This design was run with modified .lib files in place of the original ASAP7 PDK's. Gate delays, capacitances and power were changed (see the excerpt below), so these are not the results of the original ASAP7. The PDK's .lef, .gds and wire RC files are unchanged.

$ cat config.mk
export PLATFORM = asap7
export DESIGN_NAME = hazard_forward_unit_flat
export DESIGN_NICKNAME = d
export VERILOG_FILES = /design/src/rtl/hazard_forward_unit_pkg.sv /design/src/rtl/hazard_forward_unit_if.sv /design/src/rtl/hazard_forward_unit_fwd_select.sv /design/src/rtl/hazard_forward_unit.sv /design/src/flat_wrapper.sv
export SDC_FILE = /design/constraint.sdc
export NUM_CORES = 1
export LEC_CHECK = 0
export BUFFER_PORTS_ARGS = -buffer_cell BUFx2_ASAP7_75t_R
export CAP_MARGIN = 10
export CORE_MARGIN = 3
export CORE_UTILIZATION = 50
export CORNER = TC
export DETAILED_ROUTE_END_ITERATION = 8
export PLACE_DENSITY = 0.78
export SLEW_MARGIN = 20
export SYNTH_ARGS = -nofsm -noshare
export SYNTH_HDL_FRONTEND = slang
export SYNTH_SLANG_ARGS = --single-unit
export TC_NLDM_LIB_FILES = /design/modified/asap7sc7p5t_AO_RVT_TT_nldm_211120.lib /design/modified/asap7sc7p5t_INVBUF_RVT_TT_nldm_220122.lib /design/modified/asap7sc7p5t_OA_RVT_TT_nldm_211120.lib /design/modified/asap7sc7p5t_SIMPLE_RVT_TT_nldm_211120.lib /design/modified/asap7sc7p5t_SEQ_RVT_TT_nldm_220123.lib
$ cat constraint.sdc
# times in ps, capacitances in fF
create_clock -name clk -period 380 [get_ports clk]
set_clock_uncertainty 15 [all_clocks]
set_input_delay 57 -clock clk [delete_from_list [all_inputs] [get_ports clk]]
set_output_delay 57 -clock clk [all_outputs]
set_load 0.5 [all_outputs]
$ cat src/rtl/hazard_forward_unit_pkg.sv
// Shared processor definitions for the hazard/forwarding block: forward-select
// encodings, the pipeline tracking-slot record and the producer-match rule.
package hazard_forward_unit_pkg;

    localparam int REG_W = 3;
    localparam int CNT_W = 16;

    // Operand source selects presented to the execute-stage operand muxes
    localparam logic [1:0] FWD_RF  = 2'd0;
    localparam logic [1:0] FWD_ALU = 2'd1;
    localparam logic [1:0] FWD_MEM = 2'd2;
    localparam logic [1:0] FWD_WB  = 2'd3;

    typedef struct packed {
        logic             valid;
        logic [REG_W-1:0] rd;
        logic             reg_write;
        logic             mem_read;
    } slot_t;

    // A slot produces register r only when it will really write a non-zero r
    function automatic logic slot_produces(input slot_t s, input logic [REG_W-1:0] r);
        return s.valid && s.reg_write && (s.rd == r) && (r != '0);
    endfunction

endpackage

$ cat src/rtl/hazard_forward_unit_if.sv
// Decode-side bus of the hazard/forwarding unit: decode fields in, forward
// selects, stall and write-back control out.
interface hazard_forward_unit_if;

    logic        id_valid;
    logic [2:0]  RA;
    logic [2:0]  RB;
    logic        use_a;
    logic        use_b;
    logic [2:0]  id_rd;
    logic        id_reg_write;
    logic        id_mem_read;
    logic        flush;
    logic [1:0]  ForwardA;
    logic [1:0]  ForwardB;
    logic        stall;
    logic [2:0]  wb_rd;
    logic        wb_en;
    logic [15:0] stall_count;

    // Decode stage / pipeline controller side
    modport master (
        output id_valid, RA, RB, use_a, use_b, id_rd, id_reg_write, id_mem_read, flush,
        input  ForwardA, ForwardB, stall, wb_rd, wb_en, stall_count
    );

    // Hazard unit side
    modport slave (
        input  id_valid, RA, RB, use_a, use_b, id_rd, id_reg_write, id_mem_read, flush,
        output ForwardA, ForwardB, stall, wb_rd, wb_en, stall_count
    );

endinterface

$ cat src/rtl/hazard_forward_unit_fwd_select.sv
// Per-slot forward matcher: reports whether one tracking slot produces the
// requested source register and, if so, the select code for that slot's stage.
module fwd_select
    import hazard_forward_unit_pkg::*;
#(
    parameter logic [1:0] CODE = FWD_ALU
) (
    input  slot_t            slot,
    input  logic [REG_W-1:0] src,
    input  logic             use_src,
    output logic [1:0]       code,
    output logic             hit
);

    // Load-ness of the slot matters only to the stall logic in the parent
    logic unused_mem_read;
    assign unused_mem_read = slot.mem_read;

    assign hit  = use_src && slot_produces(slot, src);
    assign code = hit ? CODE : FWD_RF;

endmodule

$ cat src/rtl/hazard_forward_unit.sv
// Hazard detection and forwarding unit for a 5-stage pipeline. Tracks the
// instructions in EX/MEM/WB, picks the youngest producer for each decode
// operand, stalls one cycle on load-use and counts stall cycles.
module hazard_forward_unit
    import hazard_forward_unit_pkg::*;
(
    input  logic                  clk,
    input  logic                  rst_n,
    hazard_forward_unit_if.slave  bus
);

    slot_t            ex_p0;
    slot_t            mem_p1;
    slot_t            wb_p2;
    slot_t            id_slot;
    slot_t            slot_vec [3];
    logic [1:0]       a_code   [3];
    logic [1:0]       b_code   [3];
    logic             a_hit    [3];
    logic             b_hit    [3];
    logic             use_a_q;
    logic             use_b_q;
    logic [1:0]       fwd_a;
    logic [1:0]       fwd_b;
    logic             stall;
    logic [CNT_W-1:0] stall_cnt;
    logic             unused_wb_mem_read;

    assign slot_vec[0] = ex_p0;
    assign slot_vec[1] = mem_p1;
    assign slot_vec[2] = wb_p2;

    // Operands only look for producers when decode really reads them
    assign use_a_q = bus.id_valid && bus.use_a;
    assign use_b_q = bus.id_valid && bus.use_b;

    // Stage index g maps to select code g+1 (EX->ALU, MEM->MEM, WB->WB)
    for (genvar g = 0; g < 3; g++) begin : g_slot
        fwd_select #(.CODE(2'(g + 1))) u_fwd_a (
            .slot    (slot_vec[g]),
            .src     (bus.RA),
            .use_src (use_a_q),
            .code    (a_code[g]),
            .hit     (a_hit[g])
        );
        fwd_select #(.CODE(2'(g + 1))) u_fwd_b (
            .slot    (slot_vec[g]),
            .src     (bus.RB),
            .use_src (use_b_q),
            .code    (b_code[g]),
            .hit     (b_hit[g])
        );
    end

    // Youngest producer wins: scan oldest to youngest, later hits overwrite
    always_comb begin
        fwd_a = FWD_RF;
        fwd_b = FWD_RF;
        for (int i = 2; i >= 0; i--) begin
            if (a_hit[i]) fwd_a = a_code[i];
            if (b_hit[i]) fwd_b = b_code[i];
        end
    end

    // Load in EX feeding a decode operand cannot forward yet; flush overrides
    assign stall = bus.id_valid && !bus.flush && ex_p0.mem_read && (a_hit[0] || b_hit[0]);

    // Decode record entering EX, replaced by a bubble on stall or flush
    always_comb begin
        id_slot = '0;
        if (bus.id_valid && !stall && !bus.flush) begin
            id_slot.valid     = 1'b1;
            id_slot.rd        = bus.id_rd;
            id_slot.reg_write = bus.id_reg_write;
            id_slot.mem_read  = bus.id_mem_read;
        end
    end

    // ---- ID -> EX (p0) -> MEM (p1) -> WB (p2) tracking slots ----
    always_ff @(posedge clk or negedge rst_n) begin
        if (!rst_n) begin
            ex_p0  <= '0;
            mem_p1 <= '0;
            wb_p2  <= '0;
        end else begin
            ex_p0  <= id_slot;
            mem_p1 <= ex_p0;
            wb_p2  <= mem_p1;
        end
    end

    // Saturating stall-cycle counter
    always_ff @(posedge clk or negedge rst_n) begin
        if (!rst_n) begin
            stall_cnt <= '0;
        end else if (stall && (stall_cnt != {CNT_W{1'b1}})) begin
            stall_cnt <= stall_cnt + 1'b1;
        end
    end

    // WB slot load-ness has no consumer once the instruction retires
    assign unused_wb_mem_read = wb_p2.mem_read;

    assign bus.ForwardA    = fwd_a;
    assign bus.ForwardB    = fwd_b;
    assign bus.stall       = stall;
    assign bus.wb_rd       = wb_p2.rd;
    assign bus.wb_en       = wb_p2.valid && wb_p2.reg_write && (wb_p2.rd != '0);
    assign bus.stall_count = stall_cnt;

endmodule

$ cat src/flat_wrapper.sv
// flat-port wrapper written by rule: the top's interface ports become plain ports
module hazard_forward_unit_flat import hazard_forward_unit_pkg::*;
  (clk, rst_n, bus_id_valid, bus_RA, bus_RB, bus_use_a, bus_use_b, bus_id_rd, bus_id_reg_write, bus_id_mem_read, bus_flush, bus_ForwardA, bus_ForwardB, bus_stall, bus_wb_rd, bus_wb_en, bus_stall_count);
  hazard_forward_unit_if bus_i ();
  input  logic clk;
  input  logic rst_n;
  input wire logic [$bits(bus_i.id_valid)-1:0] bus_id_valid;
  input wire logic [$bits(bus_i.RA)-1:0] bus_RA;
  input wire logic [$bits(bus_i.RB)-1:0] bus_RB;
  input wire logic [$bits(bus_i.use_a)-1:0] bus_use_a;
  input wire logic [$bits(bus_i.use_b)-1:0] bus_use_b;
  input wire logic [$bits(bus_i.id_rd)-1:0] bus_id_rd;
  input wire logic [$bits(bus_i.id_reg_write)-1:0] bus_id_reg_write;
  input wire logic [$bits(bus_i.id_mem_read)-1:0] bus_id_mem_read;
  input wire logic [$bits(bus_i.flush)-1:0] bus_flush;
  output wire logic [$bits(bus_i.ForwardA)-1:0] bus_ForwardA;
  output wire logic [$bits(bus_i.ForwardB)-1:0] bus_ForwardB;
  output wire logic [$bits(bus_i.stall)-1:0] bus_stall;
  output wire logic [$bits(bus_i.wb_rd)-1:0] bus_wb_rd;
  output wire logic [$bits(bus_i.wb_en)-1:0] bus_wb_en;
  output wire logic [$bits(bus_i.stall_count)-1:0] bus_stall_count;
  assign bus_i.id_valid = bus_id_valid;
  assign bus_i.RA = bus_RA;
  assign bus_i.RB = bus_RB;
  assign bus_i.use_a = bus_use_a;
  assign bus_i.use_b = bus_use_b;
  assign bus_i.id_rd = bus_id_rd;
  assign bus_i.id_reg_write = bus_id_reg_write;
  assign bus_i.id_mem_read = bus_id_mem_read;
  assign bus_i.flush = bus_flush;
  assign bus_ForwardA = bus_i.ForwardA;
  assign bus_ForwardB = bus_i.ForwardB;
  assign bus_stall = bus_i.stall;
  assign bus_wb_rd = bus_i.wb_rd;
  assign bus_wb_en = bus_i.wb_en;
  assign bus_stall_count = bus_i.stall_count;
  hazard_forward_unit u_core (.clk(clk), .rst_n(rst_n), .bus(bus_i));
endmodule
$ cat asap7_excerpts/config.mk
# Excerpt of asap7/config.mk
# The design's config.mk overrides what is set with ?=.
export DONT_USE_CELLS          = *x1p*_ASAP7* *xp*_ASAP7*
export DONT_USE_CELLS          += SDF* ICG*
export MIN_ROUTING_LAYER       ?= M2
export MIN_CLK_ROUTING_LAYER   ?= M4
export MAX_ROUTING_LAYER       ?= M7
$ cat asap7_excerpts/tech.lef
# Excerpt of asap7/lef/asap7_tech_1x_201209.lef
LAYER M2
  TYPE ROUTING ;
  DIRECTION HORIZONTAL ;
  WIDTH 0.018 ;
  PITCH 0.045 0.036 ;
END M2
LAYER M3
  TYPE ROUTING ;
  DIRECTION VERTICAL ;
  PITCH 0.036 ;
  WIDTH 0.018 ;
END M3
LAYER M4
  TYPE ROUTING ;
  DIRECTION HORIZONTAL ;
  PITCH 0.048 ;
  WIDTH 0.024 ;
END M4
LAYER M5
  TYPE ROUTING ;
  DIRECTION VERTICAL ;
  PITCH 0.048 ;
  WIDTH 0.024 ;
END M5
LAYER M6
  TYPE ROUTING ;
  DIRECTION HORIZONTAL ;
  PITCH 0.064 ;
  WIDTH 0.032 ;
END M6
LAYER M7
  TYPE ROUTING ;
  DIRECTION VERTICAL ;
  PITCH 0.064 ;
  WIDTH 0.032 ;
  TYPE ROUTING ;
  DIRECTION VERTICAL ;
END M7
# Excerpt of asap7/lef/asap7sc7p5t_28_R_1x_220121a.lef
SITE asap7sc7p5t
  CLASS CORE ;
  SIZE 0.054 BY 0.270 ;
END asap7sc7p5t
$ cat asap7_excerpts/setRC.tcl
# Excerpt of asap7/setRC.tcl
# Resistance in kohm and capacitance in fF, per um of wire. Final timing uses extracted values instead.
set_layer_rc -layer M2 -resistance 4.62311E-02 -capacitance 1.84542E-01
set_layer_rc -layer M3 -resistance 3.63251E-02 -capacitance 1.53955E-01
set_layer_rc -layer M4 -resistance 2.03083E-02 -capacitance 1.89434E-01
set_layer_rc -layer M5 -resistance 1.93005E-02 -capacitance 1.71593E-01
set_layer_rc -layer M6 -resistance 1.18619E-02 -capacitance 1.76146E-01
set_layer_rc -layer M7 -resistance 1.25311E-02 -capacitance 1.47030E-01
set_wire_rc -signal -resistance 3.23151E-02 -capacitance 1.73323E-01
set_wire_rc -clock -resistance 5.13971E-02 -capacitance 1.44549E-01
$ cat asap7_excerpts/modified/cells.lib
/* modified .lib (not the original values) */
/* An excerpt, not the whole library; the values are the modified ones that the flow read. It holds,
   for a selection of cell families, the type with the most total area after synthesis of the first
   run. Some cells of the worst setup path after synthesis of the first run are included. Delay
   tables are given for some arcs of that path, cut to the rows and columns near its slews and
   loads. Where several tables fit an arc's edges, the slowest sets its delay; tables that set no
   delay on this path are left out. Further tables are examples, with their first few index points
   only. Units and nominal conditions, the same in each file, are given once. Other cells,
   attributes and tables are omitted. */
/* /design/modified/asap7sc7p5t_AO_RVT_TT_nldm_211120.lib (modified) */
library (asap7sc7p5t_AO_RVT_TT_nldm_211120) {
  delay_model : table_lookup;
  capacitive_load_unit (1,ff);
  leakage_power_unit : "1pW";
  time_unit : "1ps";
  voltage_unit : "1V";
  nom_voltage : 0.7;
  lu_table_template (delay_template_7x7_x1) {
    variable_1 : input_net_transition;
    variable_2 : total_output_net_capacitance;
  }
  cell (AOI21x1_ASAP7_75t_R) {
    area : 0.11664;
    leakage_power () {
      value : 159.968;
    }
    pin (Y) {
      direction : output;
      function : "(!A1 * !B) + (!A2 * !B)";
      timing () {
        related_pin : "A1";
        timing_sense : negative_unate;
        timing_type : combinational;
        cell_rise (delay_template_7x7_x1) {
          index_1 ("20, 40");
          index_2 ("2.88, 5.76, 11.52");
          values ( \
            "32.7184, 49.4434, 82.3928", \
            "39.787, 56.9735, 90.0312" \
          );
        }
      }
    }
    pin (A1) {
      direction : input;
      capacitance : 1.2349;
    }
    pin (A2) {
      direction : input;
      capacitance : 1.06925;
    }
    pin (B) {
      direction : input;
      capacitance : 1.25915;
    }
  }
}
/* /design/modified/asap7sc7p5t_INVBUF_RVT_TT_nldm_220122.lib (modified) */
library (asap7sc7p5t_INVBUF_RVT_TT_nldm_211120) {
  lu_table_template (delay_template_7x7_x1) {
    variable_1 : input_net_transition;
    variable_2 : total_output_net_capacitance;
  }
  power_lut_template (power_template_7x7_x1) {
    variable_1 : input_transition_time;
    variable_2 : total_output_net_capacitance;
  }
  cell (BUFx2_ASAP7_75t_R) {
    area : 0.0729;
    leakage_power () {
      value : 170.532;
    }
    pin (Y) {
      direction : output;
      function : "A";
    }
    pin (A) {
      direction : input;
      capacitance : 0.566336;
    }
  }
  cell (BUFx6f_ASAP7_75t_R) {
    area : 0.1458;
    pin (Y) {
      direction : output;
      function : "A";
      timing () {
        related_pin : "A";
        timing_sense : positive_unate;
        timing_type : combinational;
        cell_rise (delay_template_7x7_x1) {
          index_1 ("40, 80");
          index_2 ("2.88, 5.76, 11.52, 23.04");
          values ( \
            "26.6871, 29.366, 33.9965, 42.614", \
            "34.0279, 36.8324, 41.5435, 50.1722" \
          );
        }
      }
    }
    pin (A) {
      direction : input;
      capacitance : 1.27504;
    }
  }
  cell (INVx1_ASAP7_75t_R) {
    area : 0.04374;
    leakage_power () {
      value : 71.6223;
    }
    pin (Y) {
      direction : output;
      function : "!A";
      timing () {
        related_pin : "A";
        timing_sense : negative_unate;
        timing_type : combinational;
        cell_rise (delay_template_7x7_x1) {
          index_1 ("5, 10, 20");
          index_2 ("0.72, 1.44");
          values ( \
            "6.76901, 9.64443", \
            "8.52537, 11.3836", \
            "11.3613, 14.9632" \
          );
        }
      }
      internal_power () {
        related_pin : "A";
        rise_power (power_template_7x7_x1) {
          index_1 ("5, 10, 20");
          index_2 ("0.72, 1.44, 2.88");
          values ( \
            "0.086319, 0.0885775, 0.0901033", \
            "0.0825283, 0.084659, 0.0853115", \
            "0.0811991, 0.082546, 0.0852234" \
          );
        }
      }
    }
    pin (A) {
      direction : input;
      capacitance : 0.675722;
    }
  }
}
/* /design/modified/asap7sc7p5t_OA_RVT_TT_nldm_211120.lib (modified) */
library (asap7sc7p5t_OA_RVT_TT_nldm_211120) {
  lu_table_template (delay_template_7x7_x1) {
    variable_1 : input_net_transition;
    variable_2 : total_output_net_capacitance;
  }
  cell (OA211x2_ASAP7_75t_R) {
    area : 0.11664;
    leakage_power () {
      value : 270.943;
    }
    pin (Y) {
      direction : output;
      function : "(A1 * B * C) + (A2 * B * C)";
      timing () {
        related_pin : "A1";
        timing_sense : positive_unate;
        timing_type : combinational;
        cell_rise (delay_template_7x7_x1) {
          index_1 ("5, 10");
          index_2 ("1.44, 2.88");
          values ( \
            "29.4356, 34.1201", \
            "31.0122, 35.7026" \
          );
        }
      }
    }
    pin (A1) {
      direction : input;
      capacitance : 0.668686;
    }
    pin (A2) {
      direction : input;
      capacitance : 0.708164;
    }
    pin (B) {
      direction : input;
      capacitance : 0.539522;
    }
    pin (C) {
      direction : input;
      capacitance : 0.554102;
    }
  }
}
/* /design/modified/asap7sc7p5t_SIMPLE_RVT_TT_nldm_211120.lib (modified) */
library (asap7sc7p5t_SIMPLE_RVT_TT_nldm_211120) {
  lu_table_template (delay_template_7x7_x1) {
    variable_1 : input_net_transition;
    variable_2 : total_output_net_capacitance;
  }
  power_lut_template (power_template_7x7_x1) {
    variable_1 : input_transition_time;
    variable_2 : total_output_net_capacitance;
  }
  cell (AND3x2_ASAP7_75t_R) {
    area : 0.10206;
    leakage_power () {
      value : 266.02;
    }
    pin (Y) {
      direction : output;
      function : "(A * B * C)";
      timing () {
        related_pin : "A";
        timing_sense : positive_unate;
        timing_type : combinational;
        cell_rise (delay_template_7x7_x1) {
          index_1 ("5, 10, 20");
          index_2 ("1.44, 2.88");
          values ( \
            "20.7101, 23.9721", \
            "21.7314, 25.0732", \
            "23.9246, 27.1661" \
          );
        }
      }
    }
    pin (A) {
      direction : input;
      capacitance : 0.726263;
    }
    pin (B) {
      direction : input;
      capacitance : 0.67749;
    }
    pin (C) {
      direction : input;
      capacitance : 0.71846;
    }
  }
  cell (NAND3x2_ASAP7_75t_R) {
    area : 0.2916;
    leakage_power () {
      value : 322.88;
    }
    pin (Y) {
      direction : output;
      function : "(!A) + (!B) + (!C)";
      timing () {
        related_pin : "A";
        timing_sense : negative_unate;
        timing_type : combinational;
        cell_rise (delay_template_7x7_x1) {
          index_1 ("5, 10");
          index_2 ("1.44, 2.88, 5.76");
          values ( \
            "11.1123, 14.6632, 21.3558", \
            "12.9709, 16.5363, 23.291" \
          );
        }
      }
    }
    pin (A) {
      direction : input;
      capacitance : 3.51631;
    }
    pin (B) {
      direction : input;
      capacitance : 3.43721;
    }
    pin (C) {
      direction : input;
      capacitance : 3.17161;
    }
  }
  cell (NOR2x1_ASAP7_75t_R) {
    area : 0.08748;
    leakage_power () {
      value : 110.785;
    }
    pin (Y) {
      direction : output;
      function : "(!A * !B)";
      timing () {
        related_pin : "A";
        timing_sense : negative_unate;
        timing_type : combinational;
        cell_rise (delay_template_7x7_x1) {
          index_1 ("5, 10");
          index_2 ("0.72, 1.44");
          values ( \
            "8.64141, 11.2537", \
            "10.0414, 12.6743" \
          );
        }
      }
    }
    pin (A) {
      direction : input;
      capacitance : 0.991346;
    }
    pin (B) {
      direction : input;
      capacitance : 1.00701;
    }
  }
  cell (OR3x1_ASAP7_75t_R) {
    area : 0.08748;
    leakage_power () {
      value : 124.471;
    }
    pin (Y) {
      direction : output;
      function : "(A) + (B) + (C)";
    }
    pin (A) {
      direction : input;
      capacitance : 0.774877;
    }
    pin (B) {
      direction : input;
      capacitance : 0.724511;
    }
    pin (C) {
      direction : input;
      capacitance : 0.724886;
    }
  }
  cell (OR4x2_ASAP7_75t_R) {
    area : 0.11664;
    pin (Y) {
      direction : output;
      function : "(A) + (B) + (C) + (D)";
      timing () {
        related_pin : "D";
        timing_sense : positive_unate;
        timing_type : combinational;
        cell_fall (delay_template_7x7_x1) {
          index_1 ("10, 20, 40");
          index_2 ("1.44, 2.88, 5.76, 11.52");
          values ( \
            "42.3009, 46.5934, 53.3362, 64.2421", \
            "43.995, 48.274, 55.0296, 65.9364", \
            "47.0549, 51.3449, 58.0781, 69.0175" \
          );
        }
      }
    }
    pin (A) {
      direction : input;
      capacitance : 0.77847;
    }
    pin (B) {
      direction : input;
      capacitance : 0.722566;
    }
    pin (C) {
      direction : input;
      capacitance : 0.718304;
    }
    pin (D) {
      direction : input;
      capacitance : 0.741117;
    }
  }
  cell (TIEHIx1_ASAP7_75t_R) {
    area : 0.04374;
    leakage_power () {
      value : 1.15742;
    }
    pin (H) {
      direction : output;
      function : "1";
    }
  }
  cell (XNOR2x1_ASAP7_75t_R) {
    area : 0.17496;
    pin (Y) {
      direction : output;
      function : "(A * B) + (!A * !B)";
      timing () {
        related_pin : "B";
        timing_sense : positive_unate;
        timing_type : combinational;
        when : "A";
        cell_rise (delay_template_7x7_x1) {
          index_1 ("10, 20");
          index_2 ("0.72, 1.44");
          values ( \
            "27.2796, 30.0434", \
            "30.3623, 33.0605" \
          );
        }
      }
    }
    pin (A) {
      direction : input;
      capacitance : 1.59554;
    }
    pin (B) {
      direction : input;
      capacitance : 1.59217;
    }
  }
  cell (XOR2x2_ASAP7_75t_R) {
    area : 0.16038;
    leakage_power () {
      value : 212.973;
    }
    pin (Y) {
      direction : output;
      function : "(A * !B) + (!A * B)";
      internal_power () {
        related_pin : "B";
        when : "!A";
        rise_power (power_template_7x7_x1) {
          index_1 ("5, 10");
          index_2 ("1.44, 2.88, 5.76");
          values ( \
            "0.118835, 0.122552, 0.127303", \
            "0.117154, 0.121075, 0.125892" \
          );
        }
      }
    }
    pin (A) {
      direction : input;
      capacitance : 0.966879;
    }
    pin (B) {
      direction : input;
      capacitance : 1.02063;
    }
  }
}
/* /design/modified/asap7sc7p5t_SEQ_RVT_TT_nldm_220123.lib (modified) */
library (asap7sc7p5t_SEQ_RVT_TT_nldm_220123) {
  lu_table_template (delay_template_7x7) {
    variable_1 : input_net_transition;
    variable_2 : total_output_net_capacitance;
  }
  power_lut_template (passive_power_template_7x1) {
    variable_1 : input_transition_time;
  }
  cell (DFFASRHQNx1_ASAP7_75t_R) {
    area : 0.37908;
    leakage_power () {
      value : 389.549;
    }
    pin (QN) {
      direction : output;
      function : "IQN";
      timing () {
        related_pin : "CLK";
        timing_sense : non_unate;
        timing_type : rising_edge;
        cell_fall (delay_template_7x7) {
          index_1 ("5, 10");
          index_2 ("2.88, 5.76, 11.52");
          values ( \
            "70.5769, 84.6776, 107.373", \
            "72.3927, 86.4932, 109.194" \
          );
        }
      }
    }
    pin (CLK) {
      direction : input;
      capacitance : 0.50456;
      internal_power () {
        when : "(!D * !RESETN * !SETN * !QN)";
        rise_power (passive_power_template_7x1) {
          index_1 ("5, 10, 20");
          values ( \
            "0.18424, 0.182235, 0.178867" \
          );
        }
      }
    }
    pin (D) {
      direction : input;
      capacitance : 0.61223;
    }
    pin (RESETN) {
      direction : input;
      capacitance : 0.806371;
    }
    pin (SETN) {
      direction : input;
      capacitance : 1.1766;
    }
    ff (IQN,IQNN) {
      clear : "!SETN";
      clocked_on : "CLK";
      next_state : "!D";
      preset : "!RESETN";
    }
  }
}
# results with the modified .lib
# --- Word-level counts from Yosys, hierarchy flattened ---
# Cells that the tools add are included.
totals:
  inputBits: 17
  word_cells: 62
  reg_bits: 32
classes:
  reduce_logical: 36
  n_eq_ne: 7
  n_mux: 7
  addsub: 1
ops:
  columns: ["operator", "n"]
  rows:
  - ["logical AND 1 bit", 30]
  - ["== test 3 bit", 6]
  - ["adder 16 x 1 -> 16 bit, second input constant", 1]
  - ["!= test 16 bit, second input constant", 1]
  - ["two-way mux 2 bit", 6]
  - ["nonzero test 3 bit", 3]
  - ["two-way mux 6 bit", 1]
  - ["zero test 1 bit", 2]
  - ["logical OR 1 bit", 1]

# --- Depth between registers and ports, before layout ---
# Gate-level depths: netlist of the first run.
logic_depth:
  ltp_word: 10
  mapped_depth: 7
  ltp_nobuf: 6

# --- Cells and area by module ---
# From an unflattened synthesis of the first run, not the netlist that was laid out.
unflattened:
  hier_cells: 216
  hier_area_um2: 29.335
modules_own_cells:
  columns: ["mod", "cells_per_inst", "seq_area_each_um2", "instances", "area_each_um2"]
  rows:
  - ["hazard_forward_unit", 158, 12.889, 1, 23.211]
  - ["fwd_select at u_core.g_slot[0].u_fwd_a ...", 10, 0.000, 4, 1.035]
  - ["fwd_select at u_core.g_slot[2].u_fwd_a ...", 9, 0.000, 2, 0.991]

# --- Least setup slack after synthesis of the first run ---
# Ideal clock, no wire load.
synth_path:
  path_type: "reg-to-reg"
  startpoint: "register u_core.ex_p0[3] (netlist name)"
  endpoint: "register u_core.stall_cnt[12], in the netlist u_core.bus.stall_count[12]"
  t_required_ps: 337.9
  stages_incl_launch_ff: 8
  slack_ps: 13.8
  arrival_time_ps: 324.1
  path_cell_list: "DFFASRHQNx1 > AND2x2 > OR5x1 > OR4x2 > AOI21x1 > BUFx6f > AND3x2 > XNOR2x1"
synth_between:
  elab_chain_cells: 7
  elab_cells_between_ends: 11
  classes_between: "eq/ne: 2; reduce/logical: 9"
synth_lines:
  columns: ["element", "line", "text"]
  rows:
  - ["start: declaration", "hazard_forward_unit.sv:12", "slot_t ex_p0;"]
  - ["start signal: assignment", "hazard_forward_unit.sv:86", "ex_p0 <= id_slot;"]
  - ["== test 3 bit", "hazard_forward_unit_pkg.sv:23", "return s.valid && s.reg_write && (s.rd == r) && (r != '0);"]
  - ["logical AND 1 bit (2 in series)", "hazard_forward_unit_pkg.sv:23", null]
  - ["logical AND 1 bit", "hazard_forward_unit_fwd_select.sv:19", "assign hit = use_src && slot_produces(slot, src);"]
  - ["logical OR 1 bit *", "hazard_forward_unit.sv:66", "assign stall = bus.id_valid && !bus.flush && ex_p0.mem_read && (a_hit[0] || b_hit[0]);"]
  - ["logical AND 1 bit *", "hazard_forward_unit.sv:66", null]
  - ["via bus_stall", "flat_wrapper.sv:18", "output wire logic [$bits(bus_i.stall)-1:0] bus_stall;"]
  - ["logical AND 1 bit *", "hazard_forward_unit.sv:96", "end else if (stall && (stall_cnt != {CNT_W{1'b1}})) begin"]
  - ["end signal: assignment", "hazard_forward_unit.sv:97", "stall_cnt <= stall_cnt + 1'b1;"]
  - ["end: declaration", "hazard_forward_unit.sv:26", "logic [CNT_W-1:0] stall_cnt;"]
# The timed path passes the listed nets; every way through them passes the cells marked *.
# A chain may end at the register's enable or synchronous reset.

# --- Worst setup path after layout of the first run ---
layout_path:
  startpoint: "register u_core.ex_p0[3] (netlist name)"
  endpoint: "output port bus_stall"
layout_between:
  elab_chain_cells: 6
  elab_cells_between_ends: 10
  classes_between: "eq/ne: 2; reduce/logical: 8"
layout_lines:
  columns: ["element", "line"]
  rows:
  - ["== test 3 bit", "hazard_forward_unit_pkg.sv:23"]
  - ["logical AND 1 bit (2 in series)", "hazard_forward_unit_pkg.sv:23"]
  - ["logical AND 1 bit", "hazard_forward_unit_fwd_select.sv:19"]
  - ["logical OR 1 bit *", "hazard_forward_unit.sv:66"]
  - ["logical AND 1 bit *", "hazard_forward_unit.sv:66"]
  - ["end: declaration", "flat_wrapper.sv:18"]
# Every way passes the cells marked *; elsewhere a longest branch is shown, timed or not.

# --- The excerpt's cells in the synthesized netlist of the first run ---
synth_cell_usage:
  columns: ["cell_type", "n", "area_um2"]
  rows:
  - ["DFFASRHQNx1", 32, 12.131]
  - ["XOR2x2", 14, 2.245]
  - ["INVx1", 38, 1.662]
  - ["XNOR2x1", 7, 1.225]
  - ["AND3x2", 9, 0.919]
  - ["NOR2x1", 8, 0.700]
  - ["AOI21x1", 4, 0.467]
  - ["OA211x2", 3, 0.350]
  - ["OR3x1", 4, 0.350]
  - ["BUFx2", 4, 0.292]
  - ["NAND3x2", 1, 0.292]
  - ["BUFx6f", 1, 0.146]
  - ["OR4x2", 1, 0.117]
  - ["TIEHIx1", 1, 0.044]
  - ["types not in the excerpt (19)", 47, 5.336]
  - ["all cells", 174, 26.273]

# --- Worst setup path after synthesis of the first run, arc by arc ---
# Ideal clock, no wire load.
synth_path_start:
  path_type: "reg-to-reg"
  launch_clk_at_ps: 0.0
synth_arcs:
  columns: ["cell_type", "pins", "edge_in_out", "in_slew_ps", "fanout", "load_cap_fF", "cell_delay_ps", "t_out_ps"]
  rows:
  - ["DFFASRHQNx1", "CLK -> QN", "rise -> fall", 0.0, 4, 3.57, 72.1, 72.1]
  - ["AND2x2", "B -> Y", "fall -> fall", 44.7, 1, 0.66, 23.2, 95.4]
  - ["OR5x1", "E -> Y", "fall -> fall", 6.7, 1, 0.74, 41.8, 137.2]
  - ["OR4x2", "D -> Y", "fall -> fall", 14.9, 5, 5.21, 52.9, 190.0]
  - ["AOI21x1", "A1 -> Y", "fall -> rise", 28.0, 6, 4.66, 46.0, 236.0]
  - ["BUFx6f", "A -> Y", "rise -> rise", 69.8, 10, 7.83, 36.6, 272.6]
  - ["AND3x2", "A -> Y", "rise -> rise", 19.0, 1, 1.58, 24.0, 296.7]
  - ["XNOR2x1", "B -> Y", "rise -> rise", 11.8, 1, 0.61, 27.4, 324.1]
synth_capture:
  arrival_time_ps: 324.1
  t_required_ps: 337.9
  slack_ps: 13.8

# results with the modified .lib
==> impl_metrics.ini, run 1 <==
[sta]
relSlewSlack = 0.5111
setup_viol = 2
fin_crit_sh = 1.008
post-route-min-period_ps = 383.2
fin_ws_ps = -3.221
setup_tns_ps = -4.358
tightest_slew_ps = 156.4
maxClockFrequency_mhz = 2609
maxSlewViolCount = 0
rsz0062_at_grt = yes
hold_viol = 0

[setup_path]
cpMostUsedCell = BUFx6f
worstSetupPathType = register to primary output
r2r_start = u_core.ex_p0[3]
ff2ff_path_depth = 8
crit_arrival_ps = 311
r2r_slack_ps = 10
cpPeakStageDelay_ps = 85
cp-start-kind = register
cp.required_ps = 308
worstSetupEndpointType = primary output
critPathSlowestCell = DFFASRHQNx1
path_cells = AND2x2 > OR5x1 > OR4x2 > AOI21x1 > BUFx6f > BUFx6f
path_max_fanout = 4
regToRegEndpoint = u_core.bus.stall_count[3]

[drt]
routed_wl_um = 521
route.m4.wl_um = 64
drtPass1Iterations = 4
m3_length_um = 238
via_per_inst = 5.711
wl_m2_um = 170
num_vias = 1776
drc_errors = 0
drt_iter0_drc = 63
avgRoutedWirePerCell_um = 1.675
antenna_violating_nets_post_route = 0

[clocking]
cts.sinks = 32
clock-root-buffer = BUFx2
numCtsBuffers = 5
clockBufferDepth = 2
path_clk_slew_ps = 35
htree_levels = 2
clk_latency_ps = 59
tritoncts = built

[placed_design]
dp_hpwl_um = 429.2
io_buffers = 41
pre_cts_ws_ps = 26.38
dpl-instance-area_um2 = 31.81
place.gp.congestion = 0.5227

[die]
row_count = 25
die_h_um = 13.25
coreArea_um2 = 48.48
die_w_um = 13.25
io_pins = 42
start_util = 0.5420
die-area_um2 = 175.5

[finish]
syn_to_final_growth_pct = 27.91
finalNetCount = 277
fin_area_um2 = 33.61
n_antenna_cell = 0
final_layout_size_suffix_gt1_frac = 0.4406
fillers = 274

[pwr]
p_int_uw = 77.57
p_total_uw = 128.4
p_sw_uw = 50.80
p_clk_frac = 0.434
p_comb_frac = 0.162
switching_share = 0.3956
ir_drop_v = 0.001096
seqPwrFrac = 0.404
power.leakage_uw = 0.03573
p_per_area_nw_per_um2 = 3821

[logic_synthesis]
synth_compound_area_frac = 0.06715
yosysWarnings = 1
synthXorXnorAreaFrac = 0.1748
synth_comb_area_leader = simple AND/OR/NAND/NOR gates
yosys-top-cells-count = 38 x INVx1, 32 x DFFASRHQNx1, 14 x XOR2x2
synth_top_cell_area_share = 0.4617
synth-simple-area-share = 0.2114
ys_ff_latch = 32
synth_area_leaders = DFFASRHQNx1 46%, XOR2x2 8.5%, INVx1 6.3%
synth-adder-area-share = 0
synth_most_common_cell = INVx1
synth_ff_type = DFFASRHQNx1
seq_area_frac_synth = 0.4617
synth-async-reset-ratio = 1.000
synth_area_um2 = 26.27
syn_inst = 174
ys_types = 33
syn_area_per_cell_um2 = 0.1510
yosys.area.top_type = DFFASRHQNx1

[min_path]
hold_path_class = input port to asynchronous set/reset pin

[global_route]
grt.total_usage = 0.03715
grt_max_degree = 33
gr-total-overflow = 0
grt_pass1_wl_um = 827
grt_pass1_vias = 1648

[job]
drv_cap = 0

[outcome]
violations = negative setup slack
status = finished with violations
-- cell families after synthesis --
logic type	count (synthesis)
AO/OA/AOI/OAI	15
XOR/XNOR	28
buffers and inverters	44
flip-flops	32
other	1
AND/OR/NAND/NOR	54
-- sequential cells by signal, summed over array words and instances (netlist names) --
signal                  cells
u_core.bus.wb_rd            3
u_core.bus.stall_count     16
u_core.slot_vec             2
u_core.mem_p1               5
u_core.ex_p0                6
-- stage by stage --
stage / cells / util / hold slack, ps
2_1_floorplan: 205 / - / 19.78
3_3_place_gp: 293 / 0.6562 / 40.11
4_1_cts: 310 / 0.6890 / 8.133
3_5_place_dp: 293 / 0.6562 / 40.90
5_1_grt: 311 / 0.6932 / 7.907
6_report: 311 / 0.6932 / 6.882
-- how the worst max path moves through the flow --
stage                    startpoint                    endpoint  slack, ps  depth (start not counted)
floorplan           u_core.ex_p0[3]  u_core.bus.stall_count[12]         14                          7
global placement          bus_RA[1]                   bus_stall         27                          7
detailed placement        bus_RA[1]                   bus_stall         26                          7
CTS                 u_core.ex_p0[3]                   bus_stall         -4                          6
global route        u_core.ex_p0[3]                   bus_stall        -14                          6
finish              u_core.ex_p0[3]                   bus_stall         -3                          6
-- power groups by stage --
stage / combinational (uW) / sequential (uW) / clock [uW]
6_report: 20.8 / 51.8 / 55.8
5_1_grt: 22.2 / 52.0 / 59.9
4_1_cts: 20.7 / 51.8 / 56.7
3_5_place_dp: 19.5 / 53.7 / 0
3_3_place_gp: 19.4 / 53.7 / 0
2_1_floorplan: 12.7 / 53.4 / 0
-- cells in the final DEF, fill, tap and decap left out, types with 3 or more instances in the layout --
master,netlist,final
AND5x1,4,4
AND3x2,9,8
OR4x1,3,3
OR3x1,4,4
BUFx6f,1,3
XNOR2x1,7,7
AOI21x1,4,4
AND4x2,3,3
TIEHIx1,1,32
XOR2x2,14,14
XNOR2x2,7,7
BUFx3,1,8
OR5x1,3,3
BUFx2,4,48
AND2x2,9,9
DFFASRHQNx1,32,32
INVx1,38,38
NOR2x1,8,8
OA211x2,3,3
-- layout make-up --
cell class / instances / area (um^2) / share of cell area
flip-flops and latches: 32 / 12.13 / 0.3610
tie cells: 32 / 1.400 / 0.04165
well taps: 50 / 1.458 / 0.04338
inverters: 38 / 1.662 / 0.04946
repair buffers: 54 / 4.272 / 0.1271
multi-input cells: 97 / 12.01 / 0.3575
clock buffers: 7 / 0.5978 / 0.01779
clock inverters: 1 / 0.07290 / 0.002169
-- per-layer routing --
metal  track usage  part of all wire  vias up
M4         0.02538              0.12       40
M7               0                 0        -
M3         0.06668              0.46       94
M2         0.06830              0.33      956
M1               -                 -      684
M5         0.02376             0.092        2
M6               0                 0        0
-- critical path: cells and delay by family (launching register included) --
family,cells,cell delay (ps)
and+or+nand+nor,3,104
DFF,1,85
buffers and inverters,2,40
AOI/OAI and AO/OA,1,24
-- what timing repair did --
| action | 4_1_cts | 5_1_grt |
|---|---|---|
| pin swaps | 5 | 4 |
| endpoints found under the setup margin | 4 | 4 |
| setup buffers | 4 | 1 |
| endpoints found under the hold margin | 5 | 0 |
| gates resized for setup | 8 | 2 |
| hold buffers | 5 | 0 |
Power figures use the tool's default switching activity.
==> run 2: changes to the inputs <==
Settings changed: CORE_MARGIN 3 to 1, CORE_UTILIZATION 50 to 55, PLACE_DENSITY 0.78 to 0.81.
Clock period 380 ps to 410 ps, I/O delays scaled along.
# results with the modified .lib
==> run 2 against run 1 <==
Global-route usage is 3.6 points higher. Largest cell class unchanged. The flow now finishes without violations. Via count decreased by 3.1%. Non-clock buffer count fell by 5. Critical path type unchanged. Worst hold slack gained 2.1 ps.
==> impl_metrics.ini, run 2 (synthesis gave the netlist of run 1 again) <==
[outcome]
status = finished clean

[clocking]
cts.sinks = 32
tritoncts = built
clock-root-buffer = BUFx2
numCtsBuffers = 5
clockBufferDepth = 2
clk_latency_ps = 57
path_clk_slew_ps = 36
htree_levels = 2

[job]
drv_cap = 0

[pwr]
ir_drop_v = 0.001128
p_per_area_nw_per_um2 = 3628
power.leakage_uw = 0.03350

[sta]
tightest_slew_ps = 159.1
relSlewSlack = 0.5027
fin_crit_sh = 0.9768
hold_viol = 0
maxClockFrequency_mhz = 2497
setup_viol = 0
rsz0062_at_grt = no
setup_tns_ps = 0
post-route-min-period_ps = 400.5
maxSlewViolCount = 0

[global_route]
grt_max_degree = 33
grt_pass1_wl_um = 718
gr-total-overflow = 0
grt_pass1_vias = 1674
grt.total_usage = 0.07275

[finish]
layout_common_cells = 51 x BUFx2, 38 x INVx1, 32 x DFFASRHQNx1, 32 x TIEHIx1, 14 x XOR2x2
n_antenna_cell = 0
finalNetCount = 272
syn_to_final_growth_pct = 25.25
stdcell_count = 306
largest_reg_flops = 16
final_layout_size_suffix_gt1_frac = 0.4297
final_common_cell = BUFx2

[die]
start_util = 0.5676
die_w_um = 8.911
row_count = 25
die_h_um = 8.911
die-area_um2 = 79.41
coreArea_um2 = 46.29
io_pins = 42

[drt]
avgRoutedWirePerCell_um = 1.428
drc_errors = 0
num_vias = 1721
drtPass1Iterations = 2
antenna_violating_nets_post_route = 0
via_per_inst = 5.624
routed_wl_um = 437
drt_iter0_drc = 35

[setup_path]
path_cells = AND2x2 > OR5x1 > OR4x2 > AOI21x1 > BUFx6f > BUFx2
path_max_fanout = 5
critPathSlowestCell = DFFASRHQNx1
cp_top_family = simple AND/OR/NAND/NOR gates
cpPeakStageDelay_ps = 80
worstSetupPathType = register to primary output
path_buf_inv = 2
cp.required_ps = 334
worstSetupEndpointType = primary output
cp-start-kind = register
crit_arrival_ps = 324

[min_path]
hold_path_class = input port to asynchronous set/reset pin

[placed_design]
place.gp.congestion = 0.5225
dp_hpwl_um = 348.8
io_buffers = 41
placedCellCount = 291
==> run 2: final timing paths <==
| path | start | end | slack, ps | depth (start not counted) |
|---|---|---|---|---|
| hold reg to reg | u_core.ex_p0[5] | u_core.mem_p1[5] | 38 | 1 |
| setup reg to reg | u_core.ex_p0[3] | u_core.bus.stall_count[3] | 27 | 8 |
| setup / recovery | u_core.ex_p0[3] | bus_stall | 9 | 6 |
| min in group clk | bus_id_reg_write | u_core.ex_p0[1] | 17 | 3 |
| max in group asynchronous | rst_n | u_core.bus.stall_count[14] | 332 | 1 |
| hold / removal | rst_n | u_core.bus.wb_rd[0] | 9 | 1 |
==> run 2: timing repair <==
action | in CTS | in global routing
setup buffers | 2 | 0
hold endpoints to repair | 5 | 0
gates resized for setup | 3 | 0
hold buffers | 5 | 0
setup endpoints to repair | 1 | 0
==> run 2: cell type report <==
type | instances | area [um^2]
multi-input combinational | 97 | 11.91
inverter | 38 | 1.662
sequential | 32 | 12.13
tie | 32 | 1.400
clock inverter | 1 | 0.07290
clock buffer | 7 | 0.5978
tap | 50 | 1.458
fill | 248 | 13.38
timing repair buffer | 49 | 3.674
==> run 2: power by group <==
| part | internal, uW | switching (uW) | total [uW] |
|---|---|---|---|
| clock | 18.1 | 34.1 | 52.2 |
| combinational | 7.60 | 11.5 | 19.1 |
| sequential | 46.1 | 1.99 | 48.1 |
==> run 2: worst register-to-register path, stage delays in order, from the launching register on <==
cell and delay, ps:
DFFASRHQNx1 80, AND2x2 23, OR5x1 42, OR4x2 54, AOI21x1 27, BUFx6f 24
BUFx3 34, AND4x2 36, XNOR2x2 46
==> run 2: per-layer routing <==
metal	wire length, um	part of all wire	up-vias	GRT usage
M3	214	0.49	91	0.1384
M6	0	0	0	0
M5	28	0.064	0	0.03462
M7	0	0	-	0
M1	-	-	673	-
M4	43	0.098	31	0.03200
M2	151	0.35	926	0.1535
==> run 2: metrics by stage <==
stage | hold slack, ps | cell area (um^2) | util | setup WS (ps) | total power, uW
floorplan | 24.28 | 27.63 | - | 43.83 | 61.26
global placement | 40.08 | 31.64 | 0.6835 | 38.29 | 67.60
detailed placement | 41.25 | 31.64 | 0.6835 | 36.10 | 67.90
CTS | 13.42 | 32.91 | 0.7109 | 10.05 | 119.3
global route | 11.22 | 32.91 | 0.7109 | 0.2905 | 123.2
finish | 8.943 | 32.91 | 0.7109 | 9.494 | 119.4
==> run 3: changes to the inputs <==
Settings changed: CORE_UTILIZATION 55 to 50, HOLD_SLACK_MARGIN set to 8.0, PLACE_DENSITY 0.81 to 0.78.
Clock period 410 ps to 352 ps, I/O delays scaled along.
# results with the modified .lib
==> run 3 against run 2 <==
The flow now finishes with violations (negative setup slack). Critical path depth stayed put. Worst hold slack better by 13 ps. Sequential share of layout area is 2.7 points lower. Via count is 7.1% higher. Die area is 7.7% higher. Setup slack worse by 25 ps. Total power is 15% higher. Non-clock buffer count is 22 higher. Final area is 7.9% higher. Register-to-register slack worse by 22 ps. Highest routed layer unchanged.
==> impl_metrics.ini, run 3 (synthesis gave the netlist of run 1 again) <==
[clocking]
clock-root-buffer = BUFx2
clk_latency_ps = 56
numCtsBuffers = 5
path_clk_slew_ps = 33
tritoncts = built
clockBufferDepth = 2
htree_levels = 2
cts.sinks = 32

[setup_path]
cp.required_ps = 284
ff2ff_path_depth = 7
worstSetupEndpointType = primary output
cp-start-kind = register
r2r_start = u_core.ex_p0[3]
path_max_fanout = 3
r2r_slack_ps = 5
worstSetupPathType = register to primary output
crit_arrival_ps = 300
regToRegEndpoint = u_core.bus.stall_count[2]

[finish]
final_common_cell = BUFx2
layout_common_cells = 55 x BUFx2, 38 x INVx1, 32 x DFFASRHQNx1, 32 x TIEHIx1, 21 x BUFx3
final_layout_size_suffix_gt1_frac = 0.4784
n_antenna_cell = 0
syn_to_final_growth_pct = 35.13
stdcell_count = 330
finalNetCount = 294
largest_reg_flops = 16

[pwr]
power.leakage_uw = 0.03965
ir_drop_v = 0.001397
p_per_area_nw_per_um2 = 3861

[sta]
tightest_slew_ps = 157.5
relSlewSlack = 0.5079
post-route-min-period_ps = 368.0
fin_ws_ps = -15.98
holdWs_ps = 21.86
maxClockFrequency_mhz = 2718
setup_viol = 5
rsz0062_at_grt = yes
hold_viol = 0
maxSlewViolCount = 0
fin_crit_sh = 1.045

[placed_design]
placedCellCount = 305
io_buffers = 41
dp_hpwl_um = 359.5
place.gp.congestion = 0.5626

[outcome]
status = finished with violations
violations = negative setup slack

[die]
io_pins = 42
die_w_um = 9.248
coreArea_um2 = 50.42
start_util = 0.5211
row_count = 26
die_h_um = 9.248
die-area_um2 = 85.53

[drt]
drc_errors = 0
avgRoutedWirePerCell_um = 1.385
wl_m2_um = 159
num_vias = 1843
drtPass1Iterations = 2
antenna_violating_nets_post_route = 0
route.m4.wl_um = 50
routed_wl_um = 457
via_per_inst = 5.585
m3_length_um = 216
drt_iter0_drc = 16

[min_path]
hold_path_class = input port to asynchronous set/reset pin

[job]
drv_cap = 0

[global_route]
grt_pass1_vias = 1722
gr-total-overflow = 0
grt_pass1_wl_um = 762
grt_max_degree = 33
grt.total_usage = 0.06911
[run 3: cell types whose count changed in the layout (fill, tap and decap cells not counted), sizes merged]
cell  previous run  this run
INV             39        38
BUF             56        79
[run 3: final cells by class]
| cell class | instances | area [um^2] |
|---|---|---|
| fill | 276 | 14.92 |
| sequential | 32 | 12.13 |
| tie | 32 | 1.400 |
| timing repair buffer | 71 | 5.628 |
| multi-input combinational | 97 | 12.54 |
| tap | 52 | 1.516 |
| clock buffer | 8 | 0.6269 |
| inverter | 38 | 1.662 |
[run 3: metrics by stage]
stage / utilization / worst slack (ps) / power, uW / setup TNS, ps / cell area, um^2
finish: 0.7042 / -15.98 / 137.1 / -51.76 / 35.50
global route: 0.7042 / -26.67 / 142.8 / -114.0 / 35.50
CTS: 0.7001 / -21.93 / 137.1 / -188.6 / 35.30
detailed placement: 0.6628 / 10.31 / 79.31 / 0 / 33.42
global placement: 0.6628 / 12.62 / 79.10 / 0 / 33.42
floorplan: - / -6.246 / 71.36 / -39.42 / 28.24
[run 3: critical path: stages, from the launching register on]
cell         delay (ps)
DFFASRHQNx1          79
AND2x2               23
OR5x1                38
OR4x2                42
BUFx6f               23
OA21x2               19
BUFx3                18
[run 3: timing repair]
action / 4_1_cts / 5_1_grt
endpoints found under the setup margin: 5 / 19
endpoints found under the hold margin: 25 / 4
gates resized for setup: 7 / 3
hold buffers: 7 / 4
pin swaps: 8 / 0
setup buffers: 7 / 0
[run 3: layer usage]
metal,GRT usage,vias up,share of wire
M1,-,716,-
M2,0.1508,980,0.35
M3,0.1255,117,0.47
M4,0.02738,30,0.11
M5,0.03945,0,0.068
M6,0,0,0
M7,0,-,0
[run 3: worst max path at each step]
stage	from	end	slack, ps	depth (start not counted)
2_1_floorplan	u_core.ex_p0[3]	u_core.bus.stall_count[5]	-6	7
3_3_place_gp	u_core.ex_p0[3]	u_core.bus.stall_count[2]	13	7
3_5_place_dp	u_core.ex_p0[3]	u_core.bus.stall_count[8]	10	7
4_1_cts	u_core.ex_p0[3]	bus_stall	-22	6
5_1_grt	u_core.ex_p0[3]	bus_ForwardA[1]	-27	6
6_report	u_core.ex_p0[3]	bus_ForwardA[1]	-16	6
[run 3: report_power, final]
group	leakage [uW]	switching, uW	internal [uW]
Sequential	0.00743	2.06	53.7
Clock	0.000767	36.3	20.5
Combinational	0.0315	14.2	10.2
Total	0.0397	52.5	84.5
